===== src/rtl/delay_trig_seq.sv =====
// Host-to-chip sequencer for an AD9500-class programmable delay line.
// Loads delay codes with setup/latch timing and issues held-off triggers.
module delay_trig_seq #(
    parameter int SETUP_CYC = 2,
    parameter int LE_CYC    = 2,
    parameter int TRIG_CYC  = 2,
    parameter int HOLD_CYC  = 8,
    parameter int CNT_W     = 16
) (
    input  logic             CLK,
    input  logic             RESET,
    input  logic             LOAD,
    input  logic [7:0]       DELAY_IN,
    output logic             LOAD_RDY,
    input  logic             TRIG_REQ,
    output logic [7:0]       D,
    output logic             LE,
    output logic             TRIG,
    output logic             BUSY,
    output logic [7:0]       CUR_DELAY,
    output logic [CNT_W-1:0] TRIG_CNT,
    output logic [CNT_W-1:0] DROP_CNT
);

    localparam int M1   = (SETUP_CYC > LE_CYC) ? SETUP_CYC : LE_CYC;
    localparam int M2   = (TRIG_CYC > HOLD_CYC) ? TRIG_CYC : HOLD_CYC;
    localparam int MAXC = (M1 > M2) ? M1 : M2;
    localparam int TW   = (MAXC > 1) ? $clog2(MAXC) : 1;

    localparam logic [TW-1:0] S_LD = TW'(SETUP_CYC - 1);
    localparam logic [TW-1:0] L_LD = TW'(LE_CYC - 1);
    localparam logic [TW-1:0] T_LD = TW'(TRIG_CYC - 1);
    localparam logic [TW-1:0] H_LD = TW'(HOLD_CYC - 1);

    typedef enum logic [2:0] {
        IDLE,
        SETUP,
        LATCH,
        FIRE,
        HOLD
    } state_t;

    state_t            state;
    state_t            state_n;
    logic [TW-1:0]     cnt;
    logic [TW-1:0]     cnt_n;
    logic [7:0]        d_n;
    logic [7:0]        cur_n;
    logic              le_n;
    logic              trig_n;
    logic              rdy_n;
    logic [CNT_W-1:0]  tcnt_n;
    logic [CNT_W-1:0]  drop_n;
    logic              done;

    assign done = (cnt == '0);

    always_comb begin
        state_n = state;
        cnt_n   = cnt;
        d_n     = D;
        cur_n   = CUR_DELAY;
        le_n    = LE;
        trig_n  = TRIG;
        tcnt_n  = TRIG_CNT;
        drop_n  = DROP_CNT;

        // Requests arriving while busy are counted, never queued.
        if (TRIG_REQ && state != IDLE && DROP_CNT != '1) begin
            drop_n = DROP_CNT + CNT_W'(1);
        end

        unique case (state)
            IDLE: begin
                cnt_n = '0;
                if (TRIG_REQ) begin
                    state_n = FIRE;
                    cnt_n   = T_LD;
                    trig_n  = 1'b1;
                    tcnt_n  = TRIG_CNT + CNT_W'(1);
                end else if (LOAD) begin
                    state_n = SETUP;
                    cnt_n   = S_LD;
                    d_n     = DELAY_IN;
                end
            end
            SETUP: begin
                if (done) begin
                    state_n = LATCH;
                    cnt_n   = L_LD;
                    le_n    = 1'b1;
                end else begin
                    cnt_n = cnt - TW'(1);
                end
            end
            LATCH: begin
                if (done) begin
                    state_n = IDLE;
                    le_n    = 1'b0;
                    cur_n   = D;
                end else begin
                    cnt_n = cnt - TW'(1);
                end
            end
            FIRE: begin
                if (done) begin
                    state_n = HOLD;
                    cnt_n   = H_LD;
                    trig_n  = 1'b0;
                end else begin
                    cnt_n = cnt - TW'(1);
                end
            end
            HOLD: begin
                if (done) begin
                    state_n = IDLE;
                end else begin
                    cnt_n = cnt - TW'(1);
                end
            end
            default: begin
                state_n = IDLE;
                cnt_n   = '0;
                le_n    = 1'b0;
                trig_n  = 1'b0;
            end
        endcase

        rdy_n = (state_n == IDLE);
    end

    always_ff @(posedge CLK or posedge RESET) begin
        if (RESET) begin
            state     <= IDLE;
            cnt       <= '0;
            D         <= '0;
            LE        <= 1'b0;
            TRIG      <= 1'b0;
            CUR_DELAY <= '0;
            TRIG_CNT  <= '0;
            DROP_CNT  <= '0;
            LOAD_RDY  <= 1'b1;
            BUSY      <= 1'b0;
        end else begin
            state     <= state_n;
            cnt       <= cnt_n;
            D         <= d_n;
            LE        <= le_n;
            TRIG      <= trig_n;
            CUR_DELAY <= cur_n;
            TRIG_CNT  <= tcnt_n;
            DROP_CNT  <= drop_n;
            LOAD_RDY  <= rdy_n;
            BUSY      <= ~rdy_n;
        end
    end

`ifndef SYNTHESIS
    always_ff @(posedge CLK) begin
        if (!RESET) begin
            assert (!(LE && TRIG));
        end
    end
`endif

endmodule

===== config.mk =====
export PLATFORM = asap7
export DESIGN_NAME = delay_trig_seq
export DESIGN_NICKNAME = d
export VERILOG_FILES = /design/src/rtl/delay_trig_seq.sv
export SDC_FILE = /design/constraint.sdc
export NUM_CORES = 1
export LEC_CHECK = 0
export CORE_ASPECT_RATIO = 0.5
export CORE_UTILIZATION = 35
export CORNER = TC
export DETAILED_ROUTE_END_ITERATION = 10
export DONT_BUFFER_PORTS = 1
export PLACE_DENSITY = 0.49
export REMOVE_ABC_BUFFERS = 1
export SLEW_MARGIN = 10
export SYNTH_ARGS = -nofsm -noshare
export SYNTH_HDL_FRONTEND = slang
export SYNTH_SLANG_ARGS = --single-unit

===== constraint.sdc =====
# times in ps, capacitances in fF
create_clock -name CLK -period 465 [get_ports CLK]
set_input_delay 0 -clock CLK [delete_from_list [all_inputs] [get_ports CLK]]
set_output_delay 0 -clock CLK [all_outputs]
set_load 5 [all_outputs]

* After elaboration in Yosys (flattened, before gate mapping) *
Cells that the tools add are included.

cells by class
  $add $sub $neg = 3
  eq/ne operators = 10
  muxes and demuxes = 17
  bitwise gates (word level) = 4
  reductions and logical operators = 14

operators by type and width
  kind                   count
  $add 16x1->16 const B  2
  $mux 3                 8
  $pmux 3 s4             2
  $ne 16x16->1 const B   1
  $ne 2x2->1 const B     5
  $logic_not 3->1        3
  $reduce_and 3->1       3
  $eq 3x2->1 const B     2
  $pmux 1 s3             2
  $reduce_or 3->1        2
  $mux 1                 5
  $not 1->1              4
  $reduce_and 2->1       2
  $eq 3x1->1 const B     1
  $eq 3x3->1 const B     1
  $reduce_bool 3->1      1
  $sub 3x1->3 const B    1
  $logic_and 1x1->1      2
  $reduce_or 2->1        1

storage, ports and cells
  bits in registers = 58
  input port bits = 12
  output and inout bits = 52
  logic and storage cells = 58

* Depth between registers and ports, before layout *
Gate-level depths: netlist (run 1).

  depth after elaboration = 5
  gate-level depth with buffers = 7
  depth with buffers taken out = 5

* Least setup slack after synthesis (run 1) *
OpenSTA, ideal clock, no wires.

  path type = reg-to-reg
  start point = reg TRIG_CNT[1]
  end point = reg TRIG_CNT[15]
  library setup time = 28.0 ps
  data arrival time = 277.6 ps
  data required time = 437.0 ps
  path slack = 159.4 ps
  stages on the path, launching flop included = 6
  buffers on the path = 0
  period minus slack after synthesis = 305.6 ps
  path through = DFFASRHQNx1 OR2x2 OR5x1 OR4x1 OR5x1 XNOR2x1

on the way
  word-level cells in the longest chain between the ends = 1

ends and longest elaborated chain
  element                 line  RTL
  start, declared         21    output logic [CNT_W-1:0] TRIG_CNT,
  start signal, assigned  151   TRIG_CNT <= tcnt_n;
  $add 16x1->16           80    tcnt_n = TRIG_CNT + CNT_W'(1);

Every way passes these cells.
A chain may end at the register's enable or synchronous reset.

* Worst setup path after layout (run 1) *
  start point = reg state[1]
  end point = reg TRIG_CNT[15]

on the way
  word-level cells in the longest chain between the ends = 2

ends and longest elaborated chain
  element                     line  RTL
  start, declared             43    state_t state;
  start signal, assigned      145   state <= state_n;
  $logic_not 3->1             73    unique case (state)
  $reduce_and 2->1 (no line)  -

Every way passes these cells.

==> results of run 1 <==
through the flow:
step | hold WS (ps) | total power, uW
4_1_cts | 2.54 | 712
5_1_grt | 1.53 | 734
3_3_place_gp | 10.8 | 561
2_1_floorplan | 10.7 | 533
6_report | 4.95 | 708
3_5_place_dp | 10.9 | 563
cells in the mapped netlist:
cell,instances,area (sq um)
TIEHIx1,1,0.0437
AOI211x1,1,0.175
AND3x1,6,0.525
XNOR2x2,24,3.85
NAND2x1,24,2.10
OR3x1,15,1.31
OR4x1,13,1.33
BUFx6f,1,0.146
AND4x1,2,0.204
OR5x1,5,0.583
AO22x1,4,0.525
XNOR2x1,1,0.175
BUFx2,9,0.656
OA211x2,1,0.117
OAI21x1,5,0.583
OR2x2,7,0.612
AND2x2,6,0.525
NAND3x2,1,0.292
AOI22x1,1,0.146
AOI21x1,2,0.233
AO32x1,2,0.233
AO21x1,10,0.875
OA21x2,19,1.94
DFFASRHQNx1,58,22.0
INVx1,60,2.62
NOR2x1,5,0.437
layer usage:
layer / GRT usage (%) / wire length [um] / up-vias
M4: 2.97 / 71 / 46
M2: 12.3 / 306 / 1582
M5: 2.01 / 37 / 0
M1: - / - / 1048
M7: 0 / 0 / -
M3: 11.0 / 369 / 146
M6: 0 / 0 / 0
flip-flops by register name (all words and copies together) (netlist names), 3 cells and up:
signal     count
DROP_CNT      16
state          3
D              8
cnt            3
CUR_DELAY      8
TRIG_CNT      16
worst max-delay path: cells and delay by family (launching register included):
family           cells  cell delay, ps
XOR/XNOR             1              16
flip-flops           1             104
AND/OR/NAND/NOR      4             206
worst max-delay path by stage:
stage                                           to  slack (ps)  cells after the start
after floorplan           TRIG_CNT[15]$_DFFE_PP0P_         120                      5
after global placement    TRIG_CNT[15]$_DFFE_PP0P_         119                      5
after detailed placement  TRIG_CNT[15]$_DFFE_PP0P_         115                      5
after CTS                 TRIG_CNT[15]$_DFFE_PP0P_         115                      5
after global routing      TRIG_CNT[15]$_DFFE_PP0P_         103                      5
final                     TRIG_CNT[15]$_DFFE_PP0P_         116                      5
area by class of cell:
cell class,count,area [sq um]
clock buffer,16,2.00
sequential,58,22.0
fill,600,66.4
inverter,60,2.64
multi-input combinational,154,16.8
timing repair buffer,44,3.24
tap,56,1.63
tie,58,2.54
cell families after synthesis:
kind of cell | synth area share [%]
compound gates | 11.4
simple gates | 18.7
flops | 52.1
other cells | 0.104
buf+inv | 8.11
xor+xnor | 9.53
power by group:
| part | leakage (uW) | internal (uW) | switching, uW |
|---|---|---|---|
| sequential | 0.0105 | 212 | 53.0 |
| combinational | 0.0196 | 125 | 189 |
| clock | 0.00254 | 78.1 | 52.1 |
==> impl_metrics.tcl, run 1 <==
set metrics [dict create \
    dp_cells 388 \
    drv_cap 0 \
    hold_violations 0 \
    rows 28 \
    cp.required_ps 505 \
    ys_seq_area_share_pct 52.1 \
    numPortBuffers 0 \
    min_to "TRIG_CNT[0]$_DFFE_PP0P_" \
    dieArea_sq_um 171 \
    initial_utilization_pct 36.0 \
    gp_congestion 0.535 \
    cts_setup_buffers 0 \
    cts_buffers 9 \
    layout_commonest_cell "INVx1" \
    crit_top_cell "OR5x1" \
    setup_tns_ps 0 \
    synthToLayoutAreaGrowth_pct 20.3 \
    clock_skew_ps 3.90 \
    rsz0062_at_grt "no" \
    min_period_over_period_pct 75.1 \
    most-common-layout-cells "INVx1 (59), DFFASRHQNx1 (58), TIEHIx1 (58)" \
    dpl.hpwl_um 538 \
    cts_tree "built" \
    ir_drop_mv 3.72 \
    ys_ff_latch 58 \
    reg2reg_setup_slack_ps 116 \
    path_cells "NAND3x2, OR5x1, OR4x1, OR5x1, XNOR2x1" \
    drtIter0Drc 29 \
    synth.distinct_cells 26 \
    grt_pass1_vias 2643 \
    wl_um 784 \
    yosysWarnings 1 \
    dr_total_vias 2822 \
    gr-total-overflow 0 \
    cts_resized 0 \
    grt_pass1_wl_mm 1.27 \
    worstMarginPinSlew_ps 148 \
    die_y_um 9.77 \
    max_freq_mhz 2860 \
    finalCoreUtilization_pct 43.4 \
    drcViolationCount 0 \
    postCtsHoldBufs 42 \
    synthCells 283 \
    dp_slack_ps 115 \
    path_class "reg -> reg" \
    min_period_ps 349 \
    clk_latency_ps 61 \
    placed_cell_area_sq_um 45.7 \
    dr.pass1.iters 2 \
    final_area_sq_um 50.8 \
    numClockSinks 58 \
    cp_slowest_cell "DFFASRHQNx1" \
    hp-class "in -> reg" \
    leakage_uw 0.0327 \
    diodes 0 \
    path_clk_slew_ps 19 \
    cp_data_arrival_time_ps 389 \
    slew_headroom_pct 53.6 \
    avgRoutedWirePerCell_um 1.76 \
    syn_area_per_cell_sq_um 0.149 \
    cts_buffer_depth 2 \
    finalSetupViolations 0 \
    cpPeakStageDelay_ps 104 \
    start_kind "flop" \
    drive_gt1_share_pct 30.5 \
    grt_max_degree 31 \
    layout_setup_ws_ps 116 \
    timing.rr.start "state[1]$_DFF_PP0_" \
    nets 397 \
    hold_start "TRIG_REQ" \
    io_pins 64 \
    r2r-end "TRIG_CNT[15]$_DFFE_PP0P_" \
    crit_path_start "state[1]$_DFF_PP0_" \
    r2r_cells 5 \
    htreeDepth 3 \
    viasPerCell 6.33 \
    power_density_mw_per_mm2 13900 \
    die_w_um 17.5 \
    core_sq_um 117 \
    crit_path_max_fanout 12 \
    hold_depth 4 \
    synthesis.area_sq_um 42.2 \
    layout.cells.non_filler 446 \
    finalMaxSlewViolations 0 \
    clockRootBuffer "BUFx4" \
    run_status "finished, final reports clean" \
    grt.total_usage_pct 5.76 \
    antenna_left 0 \
    cp-end-kind "flop" \
]
No activity file was read; power rests on OpenSTA's default activity.
==> inputs of run 2 (changes only) <==
--- a/config.mk
+++ b/config.mk
@@ -5,6 +5,7 @@
 export SDC_FILE = /design/constraint.sdc
 export NUM_CORES = 1
 export LEC_CHECK = 0
+export ABC_AREA = 1
 export CORE_ASPECT_RATIO = 0.5
 export CORE_UTILIZATION = 35
 export CORNER = TC
==> constraint.sdc (replaced) <==
# times in ps, capacitances in fF
create_clock -name CLK -period 340 [get_ports CLK]
set_input_delay 0 -clock CLK [delete_from_list [all_inputs] [get_ports CLK]]
set_output_delay 0 -clock CLK [all_outputs]
set_load 5 [all_outputs]
==> impl_metrics.tcl, run 2 <==
set metrics [dict create \
    final-seq-area_sq_um 22.0 \
    numClockSinks 58 \
    syn_area_per_cell_sq_um 0.138 \
    ys_ff_latch 58 \
    timing.rr.start "DROP_CNT[1]$_DFFE_PP0P_" \
    synth_most_common_cell "INVx1" \
    htreeDepth 3 \
    cpPeakStageDelay_ps 82 \
    netSwitchingFraction_pct 45.8 \
    synth.distinct_cells 27 \
    synthToLayoutAreaGrowth_pct 19.2 \
    path_cells "NOR2x2, NAND2x2, NOR2x2, INVx1, OAI21x1, NAND2x1, NAND2x2" \
    die_w_um 18.6 \
    leakage_uw 0.0372 \
    r2r-end "DROP_CNT[7]$_DFFE_PP0P_" \
    drcViolationCount 0 \
    synth_top_area_share_pct 45.7 \
    power_density_mw_per_mm2 16400 \
    layout_commonest_cell "INVx1" \
    power_frac_comb_pct 48.3 \
    grt_pass1_vias 3069 \
    grt_pass1_wl_mm 1.46 \
    clock_skew_ps 4.17 \
    clk_latency_ps 61 \
    cts_setup_buffers 0 \
    max_freq_mhz 3320 \
    dr.pass1.iters 4 \
    postSynth.asyncResetShare_pct 100 \
    run_status "finished, final reports clean" \
    placed_cell_area_sq_um 52.4 \
    cts_buffers 9 \
    dr_total_vias 3170 \
    clockRootBuffer "BUFx4" \
    initial_utilization_pct 36.0 \
    antenna_left 0 \
    yosysWarnings 1 \
    cp-end-kind "flop" \
    io_pins 64 \
    fillCellCount 711 \
    multi_input_area_sq_um 22.3 \
    avgRoutedWirePerCell_um 1.72 \
    setup_tns_ps 0 \
    ir_drop_mv 3.24 \
    final_area_sq_um 57.4 \
    grt.total_usage_pct 5.94 \
    cts_resized 0 \
    core_sq_um 134 \
    reg2reg_setup_slack_ps 39 \
    gr-total-overflow 0 \
    numPortBuffers 0 \
    finalCoreUtilization_pct 42.9 \
    synth_top_area_cell "DFFASRHQNx1" \
    synth_top_flop_cell "DFFASRHQNx1" \
    drv_cap 0 \
    min_period_ps 301 \
    drive_gt1_share_pct 22.6 \
    synthCells 349 \
    viasPerCell 6.04 \
    die_y_um 10.3 \
    cts_tree "built" \
    drtIter0Drc 16 \
    gp_congestion 0.536 \
    worstMarginPinSlew_ps 191 \
    postCtsHoldBufs 43 \
    min_period_over_period_pct 88.5 \
    power_uw 941 \
    netlist_top_cells_area "DFFASRHQNx1 (46%), NOR2x1 (9.6%), NAND2x1 (7.6%)" \
    dpl.hpwl_um 657 \
    wl_um 901 \
    ys_seq_area_share_pct 45.7 \
    reg.largest.list "DROP_CNT (16), TRIG_CNT (16)" \
    clockPowerShare_pct 18.0 \
    start_kind "flop" \
    hold_violations 0 \
    cp.required_ps 385 \
    finalSetupViolations 0 \
    synthesis.area_sq_um 48.1 \
    p_int_uw 510 \
    path_class "reg -> reg" \
    cp_data_arrival_time_ps 346 \
    p_seq_share_pct 33.8 \
    critPathCapture "DROP_CNT[7]$_DFFE_PP0P_" \
    hp-class "in -> async" \
    r2r_cells 7 \
    finalMaxSlewViolations 0 \
    cts_buffer_depth 2 \
    crit_path_max_fanout 12 \
    grt_max_degree 43 \
    crit_path_start "DROP_CNT[1]$_DFFE_PP0P_" \
    most-common-layout-cells "INVx1 (70), DFFASRHQNx1 (58), TIEHIx1 (58)" \
    p_sw_uw 431 \
    rsz0062_at_grt "no" \
    diodes 0 \
    synth_common_cells "INVx1 (71), DFFASRHQNx1 (58), NOR2x1 (53)" \
    nets 472 \
    cp_slowest_cell "DFFASRHQNx1" \
    dieArea_sq_um 191 \
    path_clk_slew_ps 20 \
    slew_headroom_pct 40.3 \
    rows 30 \
]
==> run 2: changes by cell type after synthesis, moves of 10 or more <==
cell	delta
AO21x1	+13
OR3x1	-14
NAND2x1	+18
OA21x2	-17
OR4x1	-12
AOI21x1	+10
NOR2x1	+48
XNOR2x2	-24
INVx1	+11
XOR2x2	+20
OAI21x1	+10
==> run 2: logic make-up after synthesis <==
| kind of cell | count (synthesis) | synth area share, % |
|---|---|---|
| AO/OA/AOI/OAI | 56 | 12.5 |
| buffers and inverters | 79 | 7.97 |
| AND/OR/NAND/NOR | 135 | 27.1 |
| XOR/XNOR | 20 | 6.66 |
| flip-flops | 58 | 45.7 |
| other | 1 | 0.0909 |
==> run 2: layer usage <==
layer,share of wire [%],up-vias,track usage (%),wire (um)
M1,-,1222,-,-
M2,39,1758,12.6,353
M7,0,-,0,0
M5,3.9,0,1.81,35
M3,48,146,11.7,434
M4,8.5,44,2.99,77
M6,0,0,0,0
==> run 2: power by group through the flow <==
| stage | Clock, uW | Combinational, uW | Sequential [uW] |
|---|---|---|---|
| after global placement | 0 | 429 | 322 |
| after detailed placement | 0 | 431 | 324 |
| after CTS | 173 | 456 | 318 |
| after global routing | 179 | 478 | 322 |
| after floorplan | 0 | 389 | 319 |
| final | 169 | 454 | 318 |
==> run 2: area by class of cell <==
type | instances | area share, %
multi-input combinational | 211 | 38.8
clock buffer | 13 | 2.87
sequential | 58 | 38.3
inverter | 74 | 5.79
timing repair buffer | 48 | 6.33
tie | 58 | 4.42
tap | 60 | 3.05
clock inverter | 3 | 0.407
==> run 2: worst min-delay path by stage <==
stage                      startpoint            endpoint  slack, ps  depth (start not counted)
after global routing      DELAY_IN[0]    D[0]$_DFFE_PP0P_          3                          5
final                           RESET  LOAD_RDY$_DFF_PP1_          5                          6
after detailed placement  DELAY_IN[0]    D[0]$_DFFE_PP0P_          8                          1
after CTS                       RESET  LOAD_RDY$_DFF_PP1_          3                          6
after global placement    DELAY_IN[6]    D[6]$_DFFE_PP0P_          8                          1
after floorplan           DELAY_IN[0]    D[0]$_DFFE_PP0P_          8                          1
==> run 2: critical path: cells and delay by family, from the launching register on <==
family          cells  cell delay [ps]
flops               1               82
compound gates      1               67
buf+inv             1               14
simple gates        5              119
==> run 2: metrics by stage <==
stage / setup WS, ps / hold slack (ps) / cells
after global routing: 26.0 / 3.34 / 525
after detailed placement: 33.1 / 8.36 / 466
after floorplan: 44.2 / 7.91 / 401
final: 39.2 / 4.97 / 525
after CTS: 38.3 / 3.45 / 525
after global placement: 40.6 / 8.31 / 466
==> inputs of run 3 (changes only) <==
==> constraint.sdc (replaced) <==
# times in ps, capacitances in fF
create_clock -name CLK -period 390 [get_ports CLK]
set_input_delay 0 -clock CLK [delete_from_list [all_inputs] [get_ports CLK]]
set_output_delay 0 -clock CLK [all_outputs]
set_load 5 [all_outputs]
==> impl_metrics.tcl, run 3 (synthesis gave the netlist of run 2 again) <==
set metrics [dict create \
    run_status "finished, final reports clean" \
    grt_max_degree 41 \
    dieArea_sq_um 191 \
    max_freq_mhz 3130 \
    min_period_ps 319 \
    io_pins 64 \
    synthToLayoutAreaGrowth_pct 18.3 \
    route.m4.wl_um 77 \
    numPortBuffers 0 \
    postCtsHoldBufs 44 \
    grt_pass1_wl_mm 1.43 \
    cts_buffers 9 \
    power_density_mw_per_mm2 14000 \
    htreeDepth 3 \
    dr.pass1.iters 4 \
    finalMaxSlewViolations 0 \
    core_sq_um 134 \
    slew_headroom_pct 41.0 \
    avgRoutedWirePerCell_um 1.68 \
    hold_violations 0 \
    cts_setup_buffers 0 \
    cp.required_ps 434 \
    wl_m2_um 352 \
    antenna_left 0 \
    dr_wl_m3_um 410 \
    cts_tree "built" \
    placed_cell_area_sq_um 52.1 \
    initial_utilization_pct 36.0 \
    diodes 0 \
    r2r_cells 7 \
    drcViolationCount 0 \
    ir_drop_mv 2.98 \
    clockRootBuffer "BUFx4" \
    drive_gt1_share_pct 22.4 \
    final_area_sq_um 56.9 \
    cts_resized 0 \
    finalSetupViolations 0 \
    hp-class "in -> reg" \
    crit_path_max_fanout 13 \
    timing.rr.start "DROP_CNT[1]$_DFFE_PP0P_" \
    drtIter0Drc 43 \
    viasPerCell 5.94 \
    leakage_uw 0.0363 \
    layout_commonest_cell "INVx1" \
    gr-total-overflow 0 \
    reg2reg_setup_slack_ps 71 \
    die_y_um 10.3 \
    cp_data_arrival_time_ps 363 \
    grt.total_usage_pct 5.88 \
    cts_buffer_depth 2 \
    hold_depth 5 \
    dr_total_vias 3115 \
    clk_latency_ps 62 \
    fillCellCount 669 \
    grt_pass1_vias 3054 \
    top_layer_used "M5" \
    worstMarginPinSlew_ps 189 \
    drv_cap 0 \
    path_clk_slew_ps 23 \
    setup_tns_ps 0 \
    hold_start "DELAY_IN[1]" \
    nets 471 \
    clock_skew_ps 3.99 \
    cp-end-kind "flop" \
    numClockSinks 58 \
    most-common-layout-cells "INVx1 (70), DFFASRHQNx1 (58), TIEHIx1 (58)" \
    dpl.hpwl_um 637 \
    wl_um 880 \
    rsz0062_at_grt "no" \
    min_period_over_period_pct 81.9 \
    rows 30 \
    r2r-end "DROP_CNT[14]$_DFFE_PP0P_" \
    die_w_um 18.6 \
    gp_congestion 0.528 \
    path_class "reg -> reg" \
    start_kind "flop" \
    min_to "D[1]$_DFFE_PP0P_" \
    reg.largest.list "DROP_CNT (16), TRIG_CNT (16)" \
]
## run 3: cell type report
class | count | area, sq um | area share (%)
Tie cell | 58 | 2.54 | 4.46
Multi-Input combinational cell | 211 | 22.3 | 39.1
Tap cell | 60 | 1.75 | 3.07
Sequential cell | 58 | 22.0 | 38.6
Clock buffer | 10 | 1.09 | 1.92
Inverter | 74 | 3.32 | 5.84
Timing Repair Buffer | 47 | 3.47 | 6.10
Clock inverter | 6 | 0.496 | 0.871
## run 3: worst max-delay path by stage
stage	from	endpoint	slack [ps]	depth (start not counted)
2_1_floorplan	DROP_CNT[1]$_DFFE_PP0P_	DROP_CNT[7]$_DFFE_PP0P_	94	6
3_3_place_gp	DROP_CNT[1]$_DFFE_PP0P_	DROP_CNT[14]$_DFFE_PP0P_	75	7
3_5_place_dp	DROP_CNT[1]$_DFFE_PP0P_	DROP_CNT[14]$_DFFE_PP0P_	68	7
4_1_cts	DROP_CNT[1]$_DFFE_PP0P_	DROP_CNT[14]$_DFFE_PP0P_	70	7
5_1_grt	DROP_CNT[1]$_DFFE_PP0P_	DROP_CNT[14]$_DFFE_PP0P_	55	7
6_report	DROP_CNT[1]$_DFFE_PP0P_	DROP_CNT[14]$_DFFE_PP0P_	71	7
## run 3: worst max-delay path: stages, from the launching register on
cell	delay, ps
DFFASRHQNx1	81
NOR2x2	32
NAND2x2	24
NOR2x2	22
AOI21x1	67
BUFx3	45
OAI21x1	14
NAND2x1	12
## run 3: layer usage
| metal | track usage (%) | vias to the layer above |
|---|---|---|
| M4 | 2.97 | 48 |
| M1 | - | 1220 |
| M3 | 11.4 | 133 |
| M2 | 12.4 | 1714 |
| M7 | 0 | - |
| M6 | 0 | 0 |
| M5 | 2.08 | 0 |
## run 3: power breakdown
group / switching (uW) / internal, uW / leakage [uW]
clock: 71.1 / 56.9 / 0.00188
combinational: 259 / 134 / 0.0248
sequential: 49.2 / 228 / 0.00961
## run 3: stage by stage
step	setup slack [ps]	hold WS [ps]	cells	total power (uW)	utilization [%]
after floorplan	94.2	7.91	401	617	-
final	70.7	6.26	524	799	42.5
after CTS	69.6	2.20	524	806	42.5
after global routing	55.3	1.52	524	833	42.5
after global placement	75.3	8.12	464	652	38.9
after detailed placement	68.4	8.17	464	655	38.9
